File: config.mk
export PLATFORM = ihp-sg13g2
export DESIGN_NAME = moore_seq_gen
export DESIGN_NICKNAME = d
export VERILOG_FILES = /design/src/rtl/moore_seq_gen.sv
export SDC_FILE = /design/constraint.sdc
export NUM_CORES = 1
export LEC_CHECK = 0
export BUFFER_PORTS_ARGS = -buffer_cell sg13g2_buf_4
export CAP_MARGIN = 15
export CORE_ASPECT_RATIO = 0.8
export CORE_MARGIN = 22
export CORE_UTILIZATION = 35
export DETAILED_ROUTE_END_ITERATION = 16
export GPL_TIMING_DRIVEN = 0
export PLACE_DENSITY = 0.53
export SYNTH_ARGS = -nofsm -noshare
export SYNTH_HDL_FRONTEND = slang
export SYNTH_SLANG_ARGS = --single-unit
File: constraint.sdc
create_clock -name clk -period 1.83 [get_ports clk]
set_input_delay 0.183 -clock clk [delete_from_list [all_inputs] [get_ports clk]]
set_output_delay 0.183 -clock clk [all_outputs]
set_load 0.02 [all_outputs]
File: src/rtl/moore_seq_gen.sv
// rtl/moore_seq_gen.sv - Moore-FSM serial pattern generator, MSB of active portion first.
// Optional back-to-back frame repeat enabled by SEQ_GEN_REPEAT_EN.
module moore_seq_gen #(
  parameter int WIDTH = 8,
  parameter int LEN_W = 4
) (
  input  logic             clk,
  input  logic             reset,
  input  logic             load,
  input  logic [WIDTH-1:0] pattern,
  input  logic [LEN_W-1:0] len,
  input  logic             abort,
  input  logic             rep,
  output logic             out_seq,
  output logic             valid,
  output logic             busy,
  output logic             done
);

  typedef enum logic [1:0] {
    IDLE = 2'd0,
    SEND = 2'd1,
    DONE = 2'd2
  } state_t;

  state_t           state;
  logic [WIDTH-1:0] shreg;
  logic [LEN_W-1:0] cnt;
  logic [LEN_W-1:0] eff_len;
  logic [WIDTH-1:0] aligned;

`ifdef SEQ_GEN_REPEAT_EN
  logic [WIDTH-1:0] cap_shreg;
  logic [LEN_W-1:0] cap_cnt;
`else
  logic unused_rep;
  assign unused_rep = rep;
`endif

  // Left-align the active portion so the next bit is always shreg[WIDTH-1].
  always_comb begin
    eff_len = len;
    if (len == '0 || len > LEN_W'(WIDTH)) eff_len = LEN_W'(WIDTH);
    aligned = pattern << (LEN_W'(WIDTH) - eff_len);
  end

  // cnt holds the bits still to send after the one currently on out_seq.
  always_ff @(posedge clk or posedge reset) begin
    if (reset) begin
      state   <= IDLE;
      shreg   <= '0;
      cnt     <= '0;
      out_seq <= 1'b0;
      valid   <= 1'b0;
      busy    <= 1'b0;
      done    <= 1'b0;
`ifdef SEQ_GEN_REPEAT_EN
      cap_shreg <= '0;
      cap_cnt   <= '0;
`endif
    end else if (abort) begin
      state   <= IDLE;
      shreg   <= '0;
      cnt     <= '0;
      out_seq <= 1'b0;
      valid   <= 1'b0;
      busy    <= 1'b0;
      done    <= 1'b0;
    end else begin
      case (state)
        IDLE: begin
          out_seq <= 1'b0;
          valid   <= 1'b0;
          busy    <= 1'b0;
          done    <= 1'b0;
          if (load) begin
            state   <= SEND;
            out_seq <= aligned[WIDTH-1];
            shreg   <= aligned << 1;
            cnt     <= eff_len - LEN_W'(1);
            valid   <= 1'b1;
            busy    <= 1'b1;
`ifdef SEQ_GEN_REPEAT_EN
            cap_shreg <= aligned;
            cap_cnt   <= eff_len - LEN_W'(1);
`endif
          end
        end
        SEND: begin
          busy <= 1'b1;
          if (cnt != '0) begin
            out_seq <= shreg[WIDTH-1];
            shreg   <= shreg << 1;
            cnt     <= cnt - LEN_W'(1);
            valid   <= 1'b1;
            done    <= 1'b0;
          end else begin
`ifdef SEQ_GEN_REPEAT_EN
            if (rep) begin
              out_seq <= cap_shreg[WIDTH-1];
              shreg   <= cap_shreg << 1;
              cnt     <= cap_cnt;
              valid   <= 1'b1;
              done    <= 1'b0;
            end else
`endif
            begin
              state   <= DONE;
              out_seq <= 1'b0;
              valid   <= 1'b0;
              done    <= 1'b1;
              shreg   <= '0;
            end
          end
        end
        DONE: begin
          state   <= IDLE;
          out_seq <= 1'b0;
          valid   <= 1'b0;
          busy    <= 1'b0;
          done    <= 1'b0;
        end
        default: begin
          state   <= IDLE;
          shreg   <= '0;
          cnt     <= '0;
          out_seq <= 1'b0;
          valid   <= 1'b0;
          busy    <= 1'b0;
          done    <= 1'b0;
        end
      endcase
    end
  end

endmodule

==> impl_metrics.toml, run 1 <==
[floorplan]
fp.dieH_um = 114
start_util = 0.359
nWellTaps = 0
io_pins = 21
rows = 18
die_x_um = 131
die-area_sq_mm = 0.0149
core-area_sq_mm = 0.00591

[layout]
drive_gt1_frac = 0.206
fin_nets = 196
multi_input_area_sq_mm = 0.00112
n_antenna_cell = 0
synthToLayoutAreaGrowth_pct = 18.6
regArea_sq_um = 833
fillers = 367

[worst_setup_path]
cp_cell_sequence = "buf_8 > buf_1 > nor2_1 > and2_1 > buf_4 > buf_4 > buf_1 > a21oi_1 > a22oi_1"
r2r_setup_slack_ps = 580
critPathArrivalTime_ps = 1300
start_kind = "flip-flop"
worstSetupPathType = "flip-flop to flip-flop"
crit_family = "buffers and inverters"
crit_fanout = 8
critical_path.endpoint_type = "flip-flop"
worstRegToRegCells = 9
cp_num_buf_inv = 5
rr_endpoint = "shreg[6]"
crit_required_ps = 1890
max_stage_delay_ps = 180
critPathSlowestCell = "dfrbpq_1"
reg2reg_from = "state[0]"

[routing]
antenna_left = 0
vias_per_cell = 6.42
metal2_length_mm = 2.34
drc = 0
drt_iter0_drc = 52
metal4WireLength_um = 98
routed_wl_mm = 4.38
vias = 1155
first_pass_iters = 4
route.metal3.wl_mm = 1.95
wl_per_cell_um = 24.4

[sta]
grt_setup_unrepaired = "false"
period_needed_ps = 1250
worst_pin_slew_ps = 281
setup_slack_ps = 582
post-route-period-util = 0.682
drv_fanout = 0
setup_viol = 0
slew_viol_final = 0
skew_ps = 1.83
fin_setup_tns_ps = 0
fmax_mhz = 801
relSlewSlack = 0.888
hold_viol = 0

[min_path]
hp-class = "primary input to flip-flop"
hold_end = "shreg[1]"
min-delay-start = "pattern[0]"
hold_depth = 3

[logic_synthesis]
synthFlopType = "dfrbpq_1"
ys_seq_area_frac = 0.393
synthCells = 147
avgSynthCellArea_sq_um = 14.4
yosys-top-cells-count = "23 x o21ai_1, 17 x dfrbpq_1, 11 x inv_1"
ys_ff_latch = 17
synth_fp_nets = 164
netlist_top_cells_area = "dfrbpq_1 39%, o21ai_1 9.8%, a22oi_1 4.6%"
yosysUniqueCellTypes = 29
synth_top_area_frac = 0.393
netlist_area_sq_mm = 0.00212
synth_most_common_cell = "o21ai_1"
yosysWarnings = 1
yosysTopAreaCell = "dfrbpq_1"

[clock_network]
clkTransAtPathRegs_ps = 40
hold_buffers = 0
cts_buffers = 5
htreeDepth = 2
cts_resized = 0
cts-root-buf = "buf_4"
insertion_delay_ps = 180
cts_tree = "done"
cts_setup_buffers = 0
cts.sink_count = 17
max-clock-path-buffers = 2

[power]
p_total_uw = 980
ir_worst_vdd_v = 0.00318
leakagePower_uw = 0.227
power_density_mw_per_mm2 = 390

[placed_design]
place_congestion = 0.474
post-place-ws_ps = 543
dpl.hpwl_mm = 3.47
port_buffers = 17

[global_routing]
grt_max_degree = 9
grt_overflow = 0
grt_usage = 0.0438
grt_pass1_vias = 1185
antenna_found_initial = 0
grt_first_pass_wirelength_mm = 7.26

[run]
cap_violations = 0

[status]
status = "finished clean"
layout by cell type (no fill, tap or decap), drive strengths merged:
master	synthesis	final
a21o	3	3
a21oi	10	10
a221oi	4	4
a22oi	9	9
and2	9	9
and3	2	2
buf	7	37
dfrbpq	17	17
inv	11	14
mux2	2	2
nand2	8	8
nand2b	7	7
nand3	9	9
nand3b	3	3
nand4	1	1
nor2	8	8
nor2b	5	5
nor3	2	2
o21ai	23	23
or2	4	4
or3	2	2
xnor2	1	1
kinds of logic (layout without fill, tap and decap cells):
logic type | after synthesis | in the layout | synth area share
compound gates | 49 | 49 | 0.235
xor+xnor | 1 | 1 | 0.00685
buf+inv | 18 | 51 | 0.0771
flops | 17 | 17 | 0.393
mux | 2 | 2 | 0.0171
simple gates | 60 | 60 | 0.271
state kept, by name, summed over array words and instances, names as in the netlist:
signal and count:
shreg 7, done 1, busy 1, valid 1, state 2, cnt 4, out_seq 1
tightest hold or removal path, delay by kind of cell:
| kind | cells | cell delay (ps) |
|---|---|---|
| buffers and inverters | 1 | 70 |
| AO/OA/AOI/OAI | 1 | 50 |
| AND/OR/NAND/NOR | 1 | 40 |
where the power goes:
| group | internal [uW] | switching, uW |
|---|---|---|
| Combinational | 93.4 | 111 |
| Sequential | 562 | 16.5 |
| Clock | 105 | 91.3 |
layer usage:
| metal | global-route usage | share of wire |
|---|---|---|
| Metal5 | 0 | 0 |
| Metal4 | 0 | 0.022 |
| Metal3 | 0.0692 | 0.44 |
| Metal2 | 0.112 | 0.53 |
how the worst max path moves through the flow:
stage	slack, ps	cells after the start	endpoint	start
3_3_place_gp	770	7	out_seq	len[1]
4_1_cts	600	9	shreg[6]	state[0]
6_report	580	9	shreg[6]	state[0]
2_1_floorplan	920	5	shreg[7]	cnt[0]
5_1_grt	530	9	shreg[1]	state[0]
3_5_place_dp	540	9	shreg[7]	len[0]
cell type report:
type                            count  area share
Multi-Input combinational cell    112       0.447
Sequential cell                    17       0.331
Clock inverter                      3     0.00650
Timing Repair Buffer               25       0.121
Buffer                              7      0.0412
Clock buffer                        5      0.0289
Inverter                           11      0.0238
through the flow:
stage	cells	hold WS (ps)	util	instance area [sq um]
after floorplan	147	263	-	2120
after global placement	164	276	0.400	2370
after detailed placement	172	275	0.410	2420
after CTS	180	180	0.425	2510
after global routing	180	194	0.425	2510
final	180	186	0.425	2510
(Power assumes the default switching activity.)
==> run 2: changes to the inputs <==
PLACE_DENSITY = 0.55   (was 0.53)
clock period = 1.05 ns   (was 1.83 ns; I/O delays follow)
==> impl_metrics.toml, run 2 (synthesized netlist as in run 1, its figures left out) <==
[status]
status = "finished clean"

[global_routing]
grt_overflow = 0
grt_usage = 0.0430
antenna_found_initial = 0
grt_max_degree = 9
grt_pass1_vias = 1176
grt_first_pass_wirelength_mm = 7.13

[routing]
routed_wl_mm = 4.36
drt_iter0_drc = 62
drc = 0
route.metal3.wl_mm = 2.06
vias_per_cell = 6.29
wl_per_cell_um = 23.5
metal4WireLength_um = 112
first_pass_iters = 4
vias = 1163
metal2_length_mm = 2.18
antenna_left = 0

[run]
cap_violations = 0

[layout]
fin_nets = 201
final_core_util = 0.437
largest_reg_flops = 7
final_cell_mix = "24 x buf_4, 23 x o21ai_1, 16 x dfrbpq_1"
reg_top3 = "shreg x7, cnt x4, state x2"
fin_area_sq_mm = 0.00259
final_common_cell = "buf_4"
drive_gt1_frac = 0.238
regMostFlops = "shreg"
n_antenna_cell = 0
synthToLayoutAreaGrowth_pct = 22.0

[min_path]
hp-class = "primary input to flip-flop"
hold_depth = 3

[clock_network]
cts_tree = "done"
hold_buffers = 0
cts.sink_count = 17
insertion_delay_ps = 190
htreeDepth = 2
max-clock-path-buffers = 2
cts_buffers = 5
clkTransAtPathRegs_ps = 40
cts-root-buf = "buf_4"

[power]
power_switching_uw = 386
cellInternalPower_uw = 1350
pwr-share-clk = 0.196
p_seq_frac = 0.583
power_density_mw_per_mm2 = 672
leakagePower_uw = 0.223
combPwrFrac = 0.221
switching_share = 0.222
ir_worst_vdd_v = 0.00743

[sta]
slew_viol_final = 0
worst_pin_slew_ps = 234
skew_ps = 5.68
post-route-period-util = 0.958
fmax_mhz = 995
period_needed_ps = 1010
relSlewSlack = 0.907
grt_setup_unrepaired = "false"
drv_fanout = 0
hold_viol = 0
setup_viol = 0
whs_ps = 115

[floorplan]
die-area_sq_mm = 0.0149
nWellTaps = 0
start_util = 0.359
fp.dieH_um = 114
io_pins = 21
core-area_sq_mm = 0.00591
rows = 18
die_x_um = 131

[worst_setup_path]
crit_fanout = 6
start_kind = "flip-flop"
crit_family = "simple AND/OR/NAND/NOR gates"
crit_required_ps = 1120
max_stage_delay_ps = 200
critPathArrivalTime_ps = 1070
worstRegToRegCells = 5
crit_cells = 5
cp_cell_sequence = "nor3_2 > nor2b_2 > nor2_2 > a221oi_1 > a22oi_1"
worstSetupPathType = "flip-flop to flip-flop"
critPathSlowestCell = "dfrbpq_1"
critical_path.endpoint_type = "flip-flop"
cp_num_buf_inv = 0

[placed_design]
port_buffers = 17
place_area_sq_mm = 0.00242
place_congestion = 0.483
dpl.hpwl_mm = 3.39
[run 2: what timing repair did]
action | in CTS | in global routing
gates resized for setup | 6 | 6
endpoints found under the setup margin | 7 | 6
setup buffers | 0 | 6
endpoints found under the hold margin | 0 | 0
pin swaps | 0 | 5
[run 2: path summary, 6_finish.rpt]
check | from | slack (ps) | to
max | cnt[0] | 40 | shreg[7]
min | load | 110 | out_seq
max reg2reg | cnt[0] | 40 | shreg[7]
min reg2reg | cnt[3] | 290 | cnt[3]
max in group asynchronous | reset | 600 | state[1]
min in group asynchronous | reset | 150 | valid
[run 2: worst min-delay path: stages]
cell     delay [ps]
buf_4            70
nand2_1          40
o21ai_1          50
[run 2: layout make-up]
class / count / area, sq um
multi-input cells: 112 / 1140
fillers: 364 / 3330
inverters: 11 / 59.9
repair buffers: 31 / 383
flip-flops and latches: 17 / 835
clock buffers: 5 / 72.6
plain buffers: 6 / 79.8
clock inverters: 3 / 16.3
[run 2: layer usage]
metal | GRT usage | up-vias | share of wire
Metal5 | 0 | - | 0.00046
Metal2 | 0.105 | 526 | 0.50
Metal3 | 0.0718 | 34 | 0.47
Metal1 | - | 601 | -
Metal4 | 0 | 2 | 0.026
[run 2: power groups by stage]
| stage | Combinational [uW] | Clock [uW] | Sequential [uW] |
|---|---|---|---|
| 5_1_grt | 422 | 378 | 1020 |
| 3_3_place_gp | 345 | 0 | 1020 |
| 6_report | 384 | 341 | 1010 |
| 4_1_cts | 363 | 351 | 1010 |
| 3_5_place_dp | 351 | 0 | 1020 |
| 2_1_floorplan | 227 | 0 | 1020 |
[run 2: stage by stage]
| stage | TNS [ps] | worst slack, ps | power, uW | std cells |
|---|---|---|---|---|
| after global placement | -1.50 | -1.50 | 1360 | 164 |
| after floorplan | 0 | 139 | 1250 | 147 |
| final | 0 | 44.6 | 1740 | 185 |
| after detailed placement | -1040 | -195 | 1370 | 172 |
| after global routing | 0 | 0.265 | 1820 | 185 |
| after CTS | 0 | 3.81 | 1720 | 180 |
==> run 3: changes to the inputs <==
PLACE_DENSITY = 0.53   (was 0.55)
clock period = 0.95 ns   (was 1.05 ns; I/O delays follow)
==> impl_metrics.toml, run 3 (synthesized netlist as in run 1, its figures left out) <==
[clock_network]
cts.sink_count = 17
insertion_delay_ps = 190
cts_tree = "done"
max-clock-path-buffers = 2
htreeDepth = 2
hold_buffers = 0
cts-root-buf = "buf_4"
cts_buffers = 5
clkTransAtPathRegs_ps = 40

[floorplan]
core-area_sq_mm = 0.00591
io_pins = 21
rows = 18
start_util = 0.359
die-area_sq_mm = 0.0149
nWellTaps = 0
fp.dieH_um = 114
die_x_um = 131

[worst_setup_path]
critical_path.endpoint_type = "flip-flop"
crit_family = "simple AND/OR/NAND/NOR gates"
cpMostUsedCell = "a21oi_2"
start_kind = "flip-flop"
critPathArrivalTime_ps = 1100
crit_required_ps = 1020
cp_cell_sequence = "nor3_2 > nor2b_2 > buf_2 > a21oi_2 > buf_1 > a21oi_2 > o21ai_1"
max_stage_delay_ps = 200
worstSetupPathType = "flip-flop to flip-flop"
critPathSlowestCell = "dfrbpq_2"
cp_num_buf_inv = 2
crit_fanout = 4

[global_routing]
antenna_found_initial = 0
grt_pass1_vias = 1216
grt_overflow = 0
grt_max_degree = 9
grt_usage = 0.0451
grt_first_pass_wirelength_mm = 7.44

[power]
ir_worst_vdd_v = 0.00501
leakagePower_uw = 0.216
power_density_mw_per_mm2 = 738

[routing]
vias = 1232
route.metal3.wl_mm = 1.97
wl_per_cell_um = 24.5
antenna_left = 0
drc = 0
first_pass_iters = 4
metal4WireLength_um = 166
metal2_length_mm = 2.63
drt_iter0_drc = 86
vias_per_cell = 6.32
routed_wl_mm = 4.78

[sta]
setup_viol = 4
hold_viol = 0
fin_setup_tns_ps = -132
skew_ps = 3.47
fmax_mhz = 970
relSlewSlack = 0.902
period_needed_ps = 1030
worst_pin_slew_ps = 245
whs_ps = 104
post-route-period-util = 1.09
slew_viol_final = 0
grt_setup_unrepaired = "true"
setup_slack_ps = -81.4
drv_fanout = 0

[run]
cap_violations = 0

[layout]
drive_gt1_frac = 0.267
regArea_sq_um = 838
final_cell_mix = "24 x buf_4, 23 x o21ai_1, 18 x buf_1"
final_common_cell = "buf_4"
fin_nets = 211
largest_reg_flops = 7
fillers = 372
reg_top3 = "shreg x7, cnt x4, state x2"
synthToLayoutAreaGrowth_pct = 26.4
multi_input_area_sq_mm = 0.00115
n_antenna_cell = 0
regMostFlops = "shreg"

[status]
violations = "negative setup slack"
status = "finished, violations left"

[placed_design]
place_congestion = 0.474
port_buffers = 17
dpl.hpwl_mm = 3.47

[min_path]
hp-class = "primary input to flip-flop"
-- run 3: cell types whose count changed in the layout (fill, tap and decap cells not counted), moves of 2 or more --
cell / change
dfrbpq_1: -2
buf_2: +3
dfrbpq_2: +2
buf_1: +7
-- run 3: metrics by stage --
step	cells	utilization	instance area (sq um)	total power (uW)	setup WS (ps)
6_report	195	0.453	2680	1980	-81.4
5_1_grt	195	0.453	2680	2070	-131
4_1_cts	184	0.435	2570	1940	4.77
3_5_place_dp	172	0.410	2420	1520	-267
3_3_place_gp	164	0.400	2370	1500	-88.3
2_1_floorplan	147	-	2120	1380	38.6
-- run 3: path summary, 6_finish.rpt --
check,from,to,cells after the start,slack (ps)
setup / recovery,cnt[1],cnt[1],7,-80
hold / removal,pattern[0],shreg[5],3,100
setup reg to reg,cnt[1],cnt[1],7,-80
hold reg to reg,shreg[2],shreg[2],2,290
max in group asynchronous,reset,shreg[4],4,230
min in group asynchronous,reset,shreg[6],2,160
-- run 3: per-layer routing --
layer   GRT usage  vias up  part of all wire
Metal5          0        -            0.0027
Metal2      0.118      552              0.55
Metal3     0.0697       48              0.41
Metal4          0        4             0.035
Metal1          -      628                 -
-- run 3: worst min-delay path, cell delays in order --
cell and delay (ps):
buf_4 70, nand3_1 40, a22oi_1 50
-- run 3: where the power goes --
part | total, uW | internal [uW] | switching, uW
clock | 384 | 203 | 181
sequential | 1120 | 1090 | 35.6
combinational | 469 | 227 | 243
-- run 3: layout make-up --
cell class,count,area share
Timing Repair Buffer,42,0.178
Inverter,11,0.0224
Multi-Input combinational cell,112,0.430
Sequential cell,17,0.313
Buffer,5,0.0244
Clock buffer,5,0.0271
Clock inverter,3,0.00610
-- run 3: what timing repair did --
| item | in CTS | in global routing |
|---|---|---|
| pin swaps | 7 | 16 |
| setup endpoints to repair | 11 | 11 |
| hold endpoints to repair | 0 | 0 |
| setup buffers | 6 | 11 |
| gates resized for setup | 12 | 8 |
